[src/rtl/load_issue_unit_pkg.sv]
// Shared payload types for the load issue path.
//   load_rs_entry_t : one load reservation-station entry (state, addr, funct3, pd, rob_num)
//   cdb_t           : common data bus broadcast (valid, pd, rob_num, value)
package load_issue_unit_pkg;

  localparam int unsigned XLEN          = 32;
  localparam int unsigned PHYS_REG_BITS = 6;
  localparam int unsigned ROB_BITS      = 5;

  typedef enum logic [1:0] {
    RS_EMPTY = 2'd0,
    RS_WAIT  = 2'd1,
    RS_READY = 2'd2
  } rs_state_e;

  localparam logic [2:0] F3_LB  = 3'b000;
  localparam logic [2:0] F3_LH  = 3'b001;
  localparam logic [2:0] F3_LW  = 3'b010;
  localparam logic [2:0] F3_LBU = 3'b100;
  localparam logic [2:0] F3_LHU = 3'b101;

  typedef struct packed {
    rs_state_e                state;
    logic [XLEN-1:0]          addr;
    logic [2:0]               funct3;
    logic [PHYS_REG_BITS-1:0] pd;
    logic [ROB_BITS-1:0]      rob_num;
  } load_rs_entry_t;

  typedef struct packed {
    logic                     valid;
    logic [PHYS_REG_BITS-1:0] pd;
    logic [ROB_BITS-1:0]      rob_num;
    logic [XLEN-1:0]          value;
  } cdb_t;

endpackage

[src/rtl/load_issue_unit.sv]
// load_issue_unit: consumer side of the load reservation station.
// Picks one READY load per idle cycle, releases its entry (free/free_idx),
// issues a single outstanding data-memory read, then aligns/extends the
// returned word and broadcasts it on the load CDB. One load in flight.
//
// Ports:
//   clk, rst          clock, synchronous active-high reset
//   mispredict        flush: no capture, in-flight result discarded
//   rs_entries        station entry array (scanned in IDLE)
//   free, free_idx    combinational release pulse for the captured entry
//   dmem_addr/rmask   word-aligned read address and byte mask (registered)
//   dmem_read         request valid, held until dmem_resp
//   dmem_resp/rdata   one-cycle response and data word
//   load_cdb          result broadcast; valid gated by mispredict
//
// Build option: define LOAD_ISSUE_ROUND_ROBIN_EN for a rotating scan start
// (rr_ptr); otherwise the lowest READY index wins.
module load_issue_unit
  import load_issue_unit_pkg::*;
#(
  parameter int unsigned NUM_LOAD_RS  = 8,
  parameter int unsigned LOAD_RS_BITS = $clog2(NUM_LOAD_RS)
) (
  input  logic                    clk,
  input  logic                    rst,
  input  logic                    mispredict,
  input  load_rs_entry_t          rs_entries [NUM_LOAD_RS],
  output logic                    free,
  output logic [LOAD_RS_BITS-1:0] free_idx,
  output logic [31:0]             dmem_addr,
  output logic [3:0]              dmem_rmask,
  output logic                    dmem_read,
  input  logic                    dmem_resp,
  input  logic [31:0]             dmem_rdata,
  output cdb_t                    load_cdb
);

  typedef enum logic [1:0] {
    S_IDLE  = 2'd0,
    S_REQ   = 2'd1,
    S_BCAST = 2'd2,
    S_DRAIN = 2'd3
  } state_e;

  state_e                   state_q, state_d;
  logic                     dmem_read_q, dmem_read_d;
  logic [31:0]              dmem_addr_q, dmem_addr_d;
  logic [3:0]               dmem_rmask_q, dmem_rmask_d;
  logic [2:0]               funct3_q, funct3_d;
  logic [1:0]               off_q, off_d;
  logic [PHYS_REG_BITS-1:0] pd_q, pd_d;
  logic [ROB_BITS-1:0]      rob_q, rob_d;
  cdb_t                     cdb_q, cdb_d;

  logic                     sel_found;
  logic [LOAD_RS_BITS-1:0]  sel_idx;

  // Byte mask for a load of the given width at byte offset off.
  function automatic logic [3:0] rmask_for(input logic [2:0] f3, input logic [1:0] off);
    case (f3)
      F3_LB, F3_LBU: rmask_for = 4'b0001 << off;
      F3_LH, F3_LHU: rmask_for = 4'b0011 << off;
      default:       rmask_for = 4'b1111;
    endcase
  endfunction

  // Shift the addressed bytes down to bit 0, then sign- or zero-extend.
  function automatic logic [31:0] align_load(input logic [2:0] f3, input logic [1:0] off,
                                             input logic [31:0] rdata);
    logic [31:0] sh;
    sh = rdata >> {off, 3'b000};
    case (f3)
      F3_LB:   align_load = {{24{sh[7]}}, sh[7:0]};
      F3_LBU:  align_load = {24'd0, sh[7:0]};
      F3_LH:   align_load = {{16{sh[15]}}, sh[15:0]};
      F3_LHU:  align_load = {16'd0, sh[15:0]};
      default: align_load = rdata;
    endcase
  endfunction

`ifdef LOAD_ISSUE_ROUND_ROBIN_EN
  logic [LOAD_RS_BITS-1:0] rr_ptr_q, rr_ptr_d;
  int unsigned             scan_idx;

  // First READY entry at or after rr_ptr, wrapping around the array.
  always_comb begin
    sel_found = 1'b0;
    sel_idx   = '0;
    scan_idx  = 0;
    for (int unsigned k = 0; k < NUM_LOAD_RS; k++) begin
      scan_idx = (32'(rr_ptr_q) + k) % NUM_LOAD_RS;
      if (!sel_found && rs_entries[LOAD_RS_BITS'(scan_idx)].state == RS_READY) begin
        sel_found = 1'b1;
        sel_idx   = LOAD_RS_BITS'(scan_idx);
      end
    end
  end
`else
  // Fixed priority: lowest READY index.
  always_comb begin
    sel_found = 1'b0;
    sel_idx   = '0;
    for (int unsigned k = 0; k < NUM_LOAD_RS; k++) begin
      if (!sel_found && rs_entries[LOAD_RS_BITS'(k)].state == RS_READY) begin
        sel_found = 1'b1;
        sel_idx   = LOAD_RS_BITS'(k);
      end
    end
  end
`endif

  // Next-state, capture and response handling.
  always_comb begin
    state_d      = state_q;
    dmem_read_d  = dmem_read_q;
    dmem_addr_d  = dmem_addr_q;
    dmem_rmask_d = dmem_rmask_q;
    funct3_d     = funct3_q;
    off_d        = off_q;
    pd_d         = pd_q;
    rob_d        = rob_q;
    cdb_d        = cdb_q;
    cdb_d.valid  = 1'b0;
    free         = 1'b0;
    free_idx     = '0;
`ifdef LOAD_ISSUE_ROUND_ROBIN_EN
    rr_ptr_d     = rr_ptr_q;
`endif

    case (state_q)
      S_IDLE: begin
        if (sel_found && !mispredict) begin
          free         = 1'b1;
          free_idx     = sel_idx;
          dmem_addr_d  = {rs_entries[sel_idx].addr[31:2], 2'b00};
          dmem_rmask_d = rmask_for(rs_entries[sel_idx].funct3, rs_entries[sel_idx].addr[1:0]);
          funct3_d     = rs_entries[sel_idx].funct3;
          off_d        = rs_entries[sel_idx].addr[1:0];
          pd_d         = rs_entries[sel_idx].pd;
          rob_d        = rs_entries[sel_idx].rob_num;
          dmem_read_d  = 1'b1;
          state_d      = S_REQ;
`ifdef LOAD_ISSUE_ROUND_ROBIN_EN
          rr_ptr_d     = (32'(sel_idx) == NUM_LOAD_RS - 1) ? '0 : sel_idx + LOAD_RS_BITS'(1);
`endif
        end
      end
      S_REQ: begin
        if (dmem_resp) begin
          // A flush landing on the response cycle still spends the BCAST
          // cycle but never raises valid.
          dmem_read_d   = 1'b0;
          state_d       = S_BCAST;
          cdb_d.valid   = !mispredict;
          cdb_d.pd      = pd_q;
          cdb_d.rob_num = rob_q;
          cdb_d.value   = align_load(funct3_q, off_q, dmem_rdata);
        end else if (mispredict) begin
          state_d = S_DRAIN;
        end
      end
      S_DRAIN: begin
        // Request stays up until the memory answers; the data is dropped.
        if (dmem_resp) begin
          dmem_read_d = 1'b0;
          state_d     = S_IDLE;
        end
      end
      S_BCAST: state_d = S_IDLE;
      default: state_d = S_IDLE;
    endcase
  end

  always_ff @(posedge clk) begin
    if (rst) begin
      state_q      <= S_IDLE;
      dmem_read_q  <= 1'b0;
      dmem_addr_q  <= '0;
      dmem_rmask_q <= '0;
      funct3_q     <= '0;
      off_q        <= '0;
      pd_q         <= '0;
      rob_q        <= '0;
      cdb_q        <= '0;
`ifdef LOAD_ISSUE_ROUND_ROBIN_EN
      rr_ptr_q     <= '0;
`endif
    end else begin
      state_q      <= state_d;
      dmem_read_q  <= dmem_read_d;
      dmem_addr_q  <= dmem_addr_d;
      dmem_rmask_q <= dmem_rmask_d;
      funct3_q     <= funct3_d;
      off_q        <= off_d;
      pd_q         <= pd_d;
      rob_q        <= rob_d;
      cdb_q        <= cdb_d;
`ifdef LOAD_ISSUE_ROUND_ROBIN_EN
      rr_ptr_q     <= rr_ptr_d;
`endif
    end
  end

  assign dmem_read  = dmem_read_q;
  assign dmem_addr  = dmem_addr_q;
  assign dmem_rmask = dmem_rmask_q;

  // A mispredict in the broadcast cycle kills the result on the bus.
  always_comb begin
    load_cdb       = cdb_q;
    load_cdb.valid = cdb_q.valid & ~mispredict;
  end

endmodule

[config.mk]
export PLATFORM = ihp-sg13g2
export DESIGN_NAME = load_issue_unit
export DESIGN_NICKNAME = d
export VERILOG_FILES = /design/src/rtl/load_issue_unit_pkg.sv /design/src/rtl/load_issue_unit.sv
export SDC_FILE = /design/constraint.sdc
export NUM_CORES = 1
export LEC_CHECK = 0
export ABC_AREA = 1
export BUFFER_PORTS_ARGS = -buffer_cell sg13g2_buf_4
export CAP_MARGIN = 20
export CORE_UTILIZATION = 45
export CTS_BUF_LIST = sg13g2_buf_8 sg13g2_buf_16
export DETAILED_ROUTE_END_ITERATION = 8
export GPL_TIMING_DRIVEN = 1
export PLACE_DENSITY = 0.78
export SLEW_MARGIN = 0
export SYNTH_ARGS = -nofsm -noshare
export SYNTH_HDL_FRONTEND = slang
export SYNTH_SLANG_ARGS = --single-unit
[constraint.sdc]
create_clock -name clk -period 2 [get_ports clk]
set_input_delay 0.4 -clock clk [delete_from_list [all_inputs] [get_ports clk]]
set_output_delay 0.4 -clock clk [all_outputs]
set_load 0.05 [all_outputs]
* After elaboration in Yosys (flattened, before gate mapping) *
Index checks and enable logic that the tools add are counted.

operators by class
  order comparisons = 1
  equality and inequality tests = 21
  shift-type cells = 3
  multiplexer cells = 32
  bitwise gates (word level) = 5
  reductions and logical operators = 28

operators by type and width
  kind                 number
  $bmux 48 s3          1
  $pmux 32 s4          1
  $mux 46              2
  $shr 32x5->16        1
  $mux 3               8
  $eq 2x2->1 const B   10
  $mux 1               13
  $eq 3x3->1 const B   4
  $logic_and 1x1->1    8
  $logic_not 1->1      8
  $mux 2               4
  $pmux 2 s4           1
  $pmux 4 s2           1
  $eq 3x1->1 const B   2
  $logic_not 3->1      2
  $reduce_and 3->1     2
  $reduce_or 2->1      3
  $ge 4x4->1 const B   1
  $ne 2x2->1 const B   2
  $not 3->4            1
  $reduce_and 2->1     2
  $shl 1x2->4 const A  1
  $shl 2x2->4 const A  1
  $ne 3x3->1 const B   1
  other kinds (8)      10

storage, ports and cells
  register bits = 97
  bits of input ports = 420
  output and inout bits = 85
  logic and storage cells = 102

* Depth between registers and ports, before layout *
Gate-level depths: netlist of run 1.

  depth in word-level cells = 30
  depth in mapped cells = 18
  depth with buffers taken out = 17

* Worst setup path before layout of run 1 *
OpenSTA, ideal clock, no wires.

  kind = in2out
  start = input rs_entries[383] (netlist name)
  end = output free_idx[0]
  arrival = 1480 ps
  required time = 1600 ps
  slack = 120 ps
  cell stages on the path = 13
  path through = inv_4 > nor2_2 > inv_2 > nand2_2 > nor2_2 > buf_8 > nand3_1 > nand2b_2 > nor3_2 > inv_1 > buf_4 > buf_2 > nor2_1

on the way
  word-level cells in the longest chain between the ends = 26
  elaborated cells on any way between the ends = 33
  those cells by class = eq/ne (1); mux (17); reduce/logical (15)

RTL lines
  element             line                    source
  start: declaration  load_issue_unit.sv:27   input load_rs_entry_t rs_entries [NUM_LOAD_RS],
  $eq 2x2->1 (*)      load_issue_unit.sv:104  if (!sel_found && rs_entries[LOAD_RS_BITS'(k)].state == RS_READY) begin
  $mux 1 (*)          load_issue_unit.sv:104
  $logic_not 1->1     load_issue_unit.sv:104
  $logic_and 1x1->1   load_issue_unit.sv:104
  $mux 1              load_issue_unit.sv:104
  $logic_not 1->1     load_issue_unit.sv:104
  $logic_and 1x1->1   load_issue_unit.sv:104
  $mux 1              load_issue_unit.sv:104
  (+10 left out)      -
  $logic_and 1x1->1   load_issue_unit.sv:104
  $mux 1              load_issue_unit.sv:104
  $logic_not 1->1     load_issue_unit.sv:104
  $logic_and 1x1->1   load_issue_unit.sv:104
  $mux 1              load_issue_unit.sv:104
  $logic_and 1x1->1   load_issue_unit.sv:132  if (sel_found && !mispredict) begin
  $mux 3 (*)          load_issue_unit.sv:132
  $mux 3 (*)          load_issue_unit.sv:130  case (state_q)
  end: declaration    load_issue_unit.sv:29   output logic [LOAD_RS_BITS-1:0] free_idx,

Every way passes the cells marked *; elsewhere a longest branch is shown, timed or not.

* Final worst setup path of run 1 *
  start = input rs_entries[238] (netlist name)
  end = output free_idx[0]

on the way
  word-level cells in the longest chain between the ends = 18
  elaborated cells on any way between the ends = 23
  those cells by class = eq/ne (1); mux (12); reduce/logical (10)

RTL lines
  element                line
  $eq 2x2->1 (*)         load_issue_unit.sv:104
  $logic_and 1x1->1 (*)  load_issue_unit.sv:104
  $mux 1                 load_issue_unit.sv:104
  $logic_not 1->1        load_issue_unit.sv:104
  $logic_and 1x1->1      load_issue_unit.sv:104
  $mux 1                 load_issue_unit.sv:104
  $logic_not 1->1        load_issue_unit.sv:104
  $logic_and 1x1->1      load_issue_unit.sv:104
  (+2 left out)          -
  $logic_and 1x1->1      load_issue_unit.sv:104
  $mux 1                 load_issue_unit.sv:104
  $logic_not 1->1        load_issue_unit.sv:104
  $logic_and 1x1->1      load_issue_unit.sv:104
  $mux 1                 load_issue_unit.sv:104
  $logic_and 1x1->1      load_issue_unit.sv:132
  $mux 3 (*)             load_issue_unit.sv:132
  $mux 3 (*)             load_issue_unit.sv:130

Marks and branches as above.

==> summary.md, run 1 <==
| Metric | Value |
|---|---|
| Count of final hold-check violations | `0` |
| Capturing element type of the critical path | `primary output` |
| Biggest cell delay along the critical path | `0.15 ns` |
| Antenna violations before repair | `0` |
| Standby leakage power | `790.4 nW` |
| Fraction of final layout cells sized beyond drive strength 1 | `0.3076` |
| Total via count after detailed routing | `about 12000` |
| Clock group share of total power | `0.263` |
| Height of the die | `221.1 um` |
| Count of non-filler cells in the finished layout | `between 1500 and 2000` |
| Detail Placement HPWL | `approximately 54 mm` |
| Setup repair after global routing missed its margin | `false` |
| Cell types occupying the most area after synthesis | `sg13g2_dfrbpq_1 (31%), sg13g2_a21oi_1 (13%), sg13g2_nand3_1 (13%)` |
| Cell type contributing the most total cell area after synthesis | `sg13g2_dfrbpq_1` |
| Post-CTS sizing | `0` |
| Family with the most delay on the worst path | `simple AND/OR/NAND/NOR gates` |
| Critical path data required time | `1.60 ns` |
| Cell types with the highest counts after synthesis | `sg13g2_a21oi_1 (227), sg13g2_nand3_1 (222), sg13g2_nand2_1 (172)` |
| Power density over the cells | `288.1 nW/um2` |
| Fraction of synthesized cell area taken by the top area cell type | `0.3051` |
| Cell area after synthesis | `between 15000 and 20000 um2` |
| Clk_skew | `0.005595 ns` |
| Hold Slack | `0.2480 ns` |
| Post-CTS repair timing setup buffer count | `0` |
| First-pass detailed-route iteration total | `5` |
| CORE AREA | `33700 um2` |
| Maximum count of clock buffers along a single path | `2` |
| Data arrival, critical path | `1.41 ns` |
| Cell type with the highest occurrence count on the critical path | `sg13g2_nor2_1` |
| Headroom to the max-slew limit | `0.8067` |
| Top-count cell post-synth | `sg13g2_a21oi_1` |
| Critical Path Slowest Stage Cell | `sg13g2_buf_4` |
| Worst Max-Slew Pin Slew | `slightly below 0.5 ns` |
| Fin area | `24340 um2` |
| Vias in the first global route | `11300` |
| DIE WIDTH | `221.1 um` |
| # nets final | `roughly 2400` |
| Die outline area | `between 40000 and 50000 um2` |
| Sum of overflow across all layers after global routing | `0` |
| Net Switching | `1.935 mW` |
| Iter 0 DRT Violations | `slightly below 900` |
| Starting Density | `0.4622` |
| Least setup slack across all paths after layout | `about 0.19 ns` |
| Gate power share | `0.319` |
| Clock tree from TritonCTS | `done` |
| Synth Instances | `between 1000 and 1500` |
| Hold-fix buffers, CTS | `0` |
| Ys flop type | `sg13g2_dfrbpq_1` |
| Worst-case setup slack after placement | `around 0.026 ns` |
| Final-report setup violation count | `0` |
| Number of buffers created by CTS | `17` |
| Peak supply drop | `between 15 and 20 mV` |
| Final worst path period share | `0.9052` |
| Clock tree root driver cell | `sg13g2_buf_8` |
| Final Util | `0.7221` |
| Synthesis-to-layout area growth | `56.24%` |
| Final-layout fill cell count | `~1700` |
| Wire length of the first global-routing pass | `a little under 90 mm` |
| H-Tree Level Count | `4` |
| Clock tree sinks | `97` |
| Int Pwr | `between 5 and 6 mW` |
| Aggregate negative setup slack | `0 ns` |
| Highest Clock Rate | `approximately 0.55 GHz` |
| Count of pins on the block boundary | `just over 500` |
| Placed inst area | `23510 um2` |
| Pin count of the biggest net entering global routing | `17` |
| Cell-by-cell trace of the critical path | `buf_4, nand2b_1, nand2_2, nor2_2, buf_1, nand2_1, nor2_1, nor2_1, buf_8, nor2_1, buf_4` |
| Drt via density | `just under 6` |
| Seq pwr share | `0.417` |
| Number of warnings reported in the yosys synthesis log | `1` |
| Violations in the final reports | `max-fanout violations` |
| Total design power | `7.012 mW` |
| Status | `complete, but fails checks` |
| Max cap viols | `0` |
| Sequential-to-total area share from yosys stat | `0.3051` |
| Wire length per cell after detailed routing | `between 30 and 40 um` |
| Worst skew pair latency | `about 0.3 ns` |
| Synth cell types | `29` |
| Post-detailed-route DRC marker count | `0` |
| Number of rows created at floorplan | `48` |
| Global placement routability congestion | `0.6954` |
| Antenna-violating nets left | `0` |
| CP startpoint kind | `input pin` |
| Clock transition time at the flip-flop clock pins of the worst setup and hold paths | `about 0.030 ns` |
| Path class of the lowest-slack min-delay path | `input pin to flip-flop` |
| GRT Util Overall | `0.1603` |
| Flip-flop and latch count after synthesis | `slightly below 100` |
| Final wirelength | `~61 mm` |
| Number of well-tap cells placed | `0` |
| Post-route minimum period | `between 1.5 and 2 ns` |
| Count of antenna diodes in the layout | `0` |
| Switching Fraction | `0.2760` |
| Avg Synthesized Cell Area | `12.16 um2` |
| Bufs and invs on worst path | `4` |
| PortBufs | `roughly 500` |
| Crit Path Category | `input pin to primary output` |
| Highest fanout seen on the critical path | `8` |
| Placed insts | `~1900` |
| Final Slew Violations | `0` |
| Number of max-fanout violations in the final report | `1` |
[routing by layer]
| metal | up-vias | GRT usage | routed length, um |
|---|---|---|---|
| Metal1 | 5722 | - | - |
| Metal2 | 5463 | 0.3889 | 29090 |
| Metal3 | 472 | 0.2595 | 27950 |
| Metal4 | 2 | 0.005657 | 3478 |
| Metal5 | - | 0 | 34 |
[logic make-up (layout without fill, tap and decap cells)]
kind of cell    Yosys count  after routing  synth area share
compound gates          401            401            0.2423
buf+inv                 223            802            0.1436
mux                       1              1          0.001165
simple gates            557            557            0.3069
flops                    97             97            0.3051
other cells               2             99         0.0009320
[worst paths after layout]
path                    from  cells after the start      endpoint  slack, ns
max          rs_entries[238]                     11   free_idx[0]       0.19
min reg2reg         rob_q[2]                      2  load_cdb[34]       0.29
min               mispredict                      2     cdb_q[43]       0.25
max reg2reg         off_q[0]                     12  load_cdb[20]       0.46
[power by group through the flow]
stage	combinational, mW	clock (mW)	sequential, mW
after CTS	2.21	1.86	2.93
final	2.24	1.85	2.93
after global routing	2.40	1.94	2.94
after global placement	2.17	0	2.95
after detailed placement	2.20	0	2.95
after floorplan	1.14	0	3.05
[registers in the layout (all words and copies together) (netlist names)]
name        flops
dmem_read       1
funct3_q        3
dmem_rmask      4
state_q         2
rob_q           5
off_q           2
load_cdb       43
cdb_q           1
dmem_addr      30
pd_q            6
[final cells by class]
type                       instances  area [um2]  area share
clock buffer                      17       749.3     0.03079
clock inverter                    15       81.65    0.003355
inverter                          52       301.2     0.01238
multi-input combinational        959        8573      0.3523
sequential                        97        4752      0.1953
tie                               99       718.5     0.02952
timing repair buffer             718        9161      0.3764
[cells in the final DEF (no fill, tap or decap)]
cell type	instances
sg13g2_buf_2	39
sg13g2_a21oi_2	1
sg13g2_nand2_2	12
sg13g2_nand2_1	172
sg13g2_dfrbpq_1	97
sg13g2_nand4_1	17
sg13g2_inv_1	61
sg13g2_nor2b_1	66
sg13g2_a21oi_1	227
sg13g2_nand2b_2	1
sg13g2_o21ai_1	100
sg13g2_inv_4	2
sg13g2_tielo	2
sg13g2_nand3b_1	1
sg13g2_a22oi_1	73
sg13g2_nor3_1	10
sg13g2_nor3_2	1
sg13g2_tiehi	97
sg13g2_nor2_1	26
sg13g2_mux2_1	1
sg13g2_nor2_2	7
sg13g2_nor2b_2	1
sg13g2_buf_16	16
sg13g2_nand2b_1	21
sg13g2_nand3_1	222
sg13g2_buf_8	15
sg13g2_buf_1	162
sg13g2_buf_4	503
sg13g2_inv_2	4
(Power assumes the default switching activity.)
==> inputs of run 2 (changes only) <==
--- a/config.mk
+++ b/config.mk
@@ -5,14 +5,13 @@
 export SDC_FILE = /design/constraint.sdc
 export NUM_CORES = 1
 export LEC_CHECK = 0
-export ABC_AREA = 1
 export BUFFER_PORTS_ARGS = -buffer_cell sg13g2_buf_4
 export CAP_MARGIN = 20
 export CORE_UTILIZATION = 45
 export CTS_BUF_LIST = sg13g2_buf_8 sg13g2_buf_16
 export DETAILED_ROUTE_END_ITERATION = 8
 export GPL_TIMING_DRIVEN = 1
-export PLACE_DENSITY = 0.78
+export PLACE_DENSITY = 0.8
 export SLEW_MARGIN = 0
 export SYNTH_ARGS = -nofsm -noshare
 export SYNTH_HDL_FRONTEND = slang
==> constraint.sdc (replaced) <==
create_clock -name clk -period 2.33 [get_ports clk]
set_input_delay 0.466 -clock clk [delete_from_list [all_inputs] [get_ports clk]]
set_output_delay 0.466 -clock clk [all_outputs]
set_load 0.05 [all_outputs]
==> run 2 against run 1 <==
  * The run still ends with max-fanout violations unresolved
  * Clock-buffer cell count unchanged
  * Die area shrank 9.4%
  * Critical path depth decreased by 3
  * Critical path type unchanged
  * Critical endpoint is now free_idx[2]
  * Highest routed layer unchanged
==> summary.md, run 2 <==
| Metric | Value |
|---|---|
| # nets final | `1813` |
| Clock tree from TritonCTS | `done` |
| Count of antenna diodes in the layout | `0` |
| Power density over the cells | `between 200 and 300 nW/um2` |
| Detail Placement HPWL | `about 47 mm` |
| Flip-flop and latch count after synthesis | `97` |
| GRT Util Overall | `0.1564` |
| CP startpoint kind | `input pin` |
| Synth Instances | `between 700 and 800` |
| Count of pins on the block boundary | `505` |
| Clock tree root driver cell | `sg13g2_buf_8` |
| Post-detailed-route DRC marker count | `0` |
| Peak supply drop | `4.964 mV` |
| Antenna violations before repair | `0` |
| Fin area | `about 23000 um2` |
| Max cap viols | `0` |
| Critical Path Slowest Stage Cell | `sg13g2_nand4_1` |
| Hold Slack | `0.2933 ns` |
| Post-route minimum period | `approximately 2 ns` |
| Top-count cell post-synth | `sg13g2_nor2_1` |
| Synthesis-to-layout area growth | `63.75%` |
| Biggest cell delay along the critical path | `around 0.22 ns` |
| Number of max-fanout violations in the final report | `1` |
| Avg Synthesized Cell Area | `between 15 and 20 um2` |
| Most frequent standard cell in the layout excluding fill and tap cells | `sg13g2_buf_4` |
| Headroom to the max-slew limit | `0.8723` |
| Flip-flop count of the largest register after layout | `between 40 and 50` |
| Cell types with the highest counts after synthesis | `sg13g2_nor2_1 (142), sg13g2_dfrbpq_1 (97), sg13g2_mux4_1 (89)` |
| Clk_skew | `~0.0062 ns` |
| Area fraction in and, or, nand and nor cells after synthesis | `0.1661` |
| Final worst path period share | `0.8714` |
| Cell-by-cell trace of the critical path | `buf_4, nand2b_2, nand4_1, nor2b_2, buf_2, buf_8, nor2b_1, buf_4` |
| Placed inst area | `approximately 22000 um2` |
| Drt via density | `around 5.8` |
| Number of warnings reported in the yosys synthesis log | `1` |
| Maximum count of clock buffers along a single path | `2` |
| Ys flop type | `sg13g2_dfrbpq_1` |
| Violations in the final reports | `max-fanout violations` |
| Share of the synthesized area in compound gates (AO/OA/AOI/OAI) | `0.07799` |
| Data arrival, critical path | `roughly 1.6 ns` |
| Clock transition time at the flip-flop clock pins of the worst setup and hold paths | `0.03 ns` |
| Final wirelength | `about 53 mm` |
| Final-report setup violation count | `0` |
| Highest Clock Rate | `between 0.4 and 0.5 GHz` |
| Fraction of synthesized cell area in xor and xnor cells | `0` |
| H-Tree Level Count | `4` |
| Sum of overflow across all layers after global routing | `0` |
| Worst Max-Slew Pin Slew | `~0.32 ns` |
| Clock tree sinks | `97` |
| Cell types occupying the most area after synthesis | `sg13g2_dfrbpq_1 (34%), sg13g2_mux4_1 (25%), sg13g2_mux2_1 (8.0%)` |
| Number of rows created at floorplan | `46` |
| Final Slew Violations | `0` |
| Sequential-to-total area share from yosys stat | `0.3434` |
| Status | `complete, but fails checks` |
| Post-CTS sizing | `0` |
| Vias in the first global route | `8874` |
| Multiplexer share of the synthesized area | `0.3250` |
| Standby leakage power | `704.0 nW` |
| Capturing element type of the critical path | `primary output` |
| Worst skew pair latency | `0.29 ns` |
| Number of buffers created by CTS | `17` |
| PortBufs | `approximately 500` |
| Global placement routability congestion | `approximately 0.71` |
| Cell area after synthesis | `13840 um2` |
| Antenna-violating nets left | `0` |
| Fraction of final layout cells sized beyond drive strength 1 | `0.3926` |
| Path class of the lowest-slack min-delay path | `flip-flop to flip-flop` |
| Dominant combinational cell family by area after synthesis | `multiplexers` |
| Die outline area | `44250 um2` |
| Total via count after detailed routing | `about 8100` |
| Bufs and invs on worst path | `4` |
| Number of well-tap cells placed | `0` |
| First-pass detailed-route iteration total | `5` |
| Cell type contributing the most total cell area after synthesis | `sg13g2_dfrbpq_1` |
| Critical path data required time | `between 1.5 and 2 ns` |
| Highest fanout seen on the critical path | `6` |
| DIE WIDTH | `roughly 210 um` |
| Aggregate negative setup slack | `0 ns` |
| Count of final hold-check violations | `0` |
| Starting Density | `0.4555` |
| Pin count of the biggest net entering global routing | `17` |
| Hold-fix buffers, CTS | `0` |
| CORE AREA | `30380 um2` |
| Iter 0 DRT Violations | `490` |
| Fraction of synthesized cell area taken by the top area cell type | `0.3434` |
| Cell type with the highest occurrence count on the critical path | `sg13g2_buf_4` |
| Wire length per cell after detailed routing | `37.53 um` |
| Wire length of the first global-routing pass | `about 74 mm` |
| Post-CTS repair timing setup buffer count | `0` |
| Commonest non-fill, non-tap cells in the layout | `sg13g2_buf_4 (507), sg13g2_nor2_1 (142), sg13g2_dfrbpq_1 (97), sg13g2_tiehi (97), sg13g2_mux4_1 (89)` |
| Setup repair after global routing missed its margin | `false` |
| Crit Path Category | `input pin to primary output` |
| Height of the die | `around 210 um` |
| Family with the most delay on the worst path | `simple AND/OR/NAND/NOR gates` |
| Synth cell types | `28` |
==> run 2: changes by cell type after synthesis, moves of 49 or more <==
| cell | previous run | this run |
|---|---|---|
| sg13g2_a21oi_1 | 227 | 50 |
| sg13g2_nor2b_1 | 66 | 6 |
| sg13g2_nor3_1 | 10 | 59 |
| sg13g2_mux2_1 | 1 | 61 |
| sg13g2_a22oi_1 | 73 | 9 |
| sg13g2_nand2_1 | 172 | 52 |
| sg13g2_mux4_1 | 0 | 89 |
| sg13g2_o21ai_1 | 100 | 12 |
| sg13g2_nor2_1 | 26 | 142 |
| sg13g2_nand3_1 | 222 | 0 |
==> run 2: final timing paths <==
path | start | endpoint | slack, ns | cells after the start
max | rs_entries[382] | free_idx[2] | 0.30 | 8
max reg2reg | off_q[0] | load_cdb[28] | 0.84 | 7
min | pd_q[3] | load_cdb[40] | 0.29 | 2
min reg2reg | pd_q[3] | load_cdb[40] | 0.29 | 2
==> run 2: worst register-to-register path, stage by stage, from the launching register on <==
cell	delay (ns)
sg13g2_dfrbpq_1	0.25
sg13g2_nor2b_1	0.29
sg13g2_a22oi_1	0.12
sg13g2_mux2_1	0.16
sg13g2_nor3_1	0.10
sg13g2_nor2_1	0.11
sg13g2_buf_1	0.17
sg13g2_a221oi_1	0.16
==> run 2: cell families (layout without fill, tap and decap cells) <==
kind of cell,Yosys count,in the layout
buffers and inverters,140,670
and+or+nand+nor,289,289
muxes,150,150
AOI/OAI and AO/OA,101,101
DFF,97,97
other,2,99
==> run 2: cell type report <==
class	count	area, um2
Timing Repair Buffer	613	8346
Multi-Input combinational cell	540	7876
Fill cell	1323	7720
Sequential cell	97	4752
Clock buffer	17	749.3
Tie cell	99	718.5
Inverter	25	136.1
Clock inverter	15	81.65
==> run 2: report_power, final <==
group          switching (mW)  internal (mW)
registers              0.0572           2.43
logic                   0.809           1.03
clock network           0.508           1.05
total                    1.37           4.50
==> run 2: metal layers <==
metal	GRT usage	wire [um]	up-vias
Metal5	0	65	-
Metal4	0.007906	1912	4
Metal3	0.2714	25960	219
Metal2	0.3547	24830	3800
Metal1	-	-	4093
==> run 2: stage by stage <==
step           power, mW    util  cells  setup WS (ns)
3_3_place_gp       4.295  0.7183   1373         0.2636
2_1_floorplan      3.558       -    876         0.2712
3_5_place_dp       4.323  0.7185   1374        0.03435
6_report           5.878  0.7459   1406         0.2996
5_1_grt            6.080  0.7459   1406         0.1871
4_1_cts            5.894  0.7459   1406         0.3038
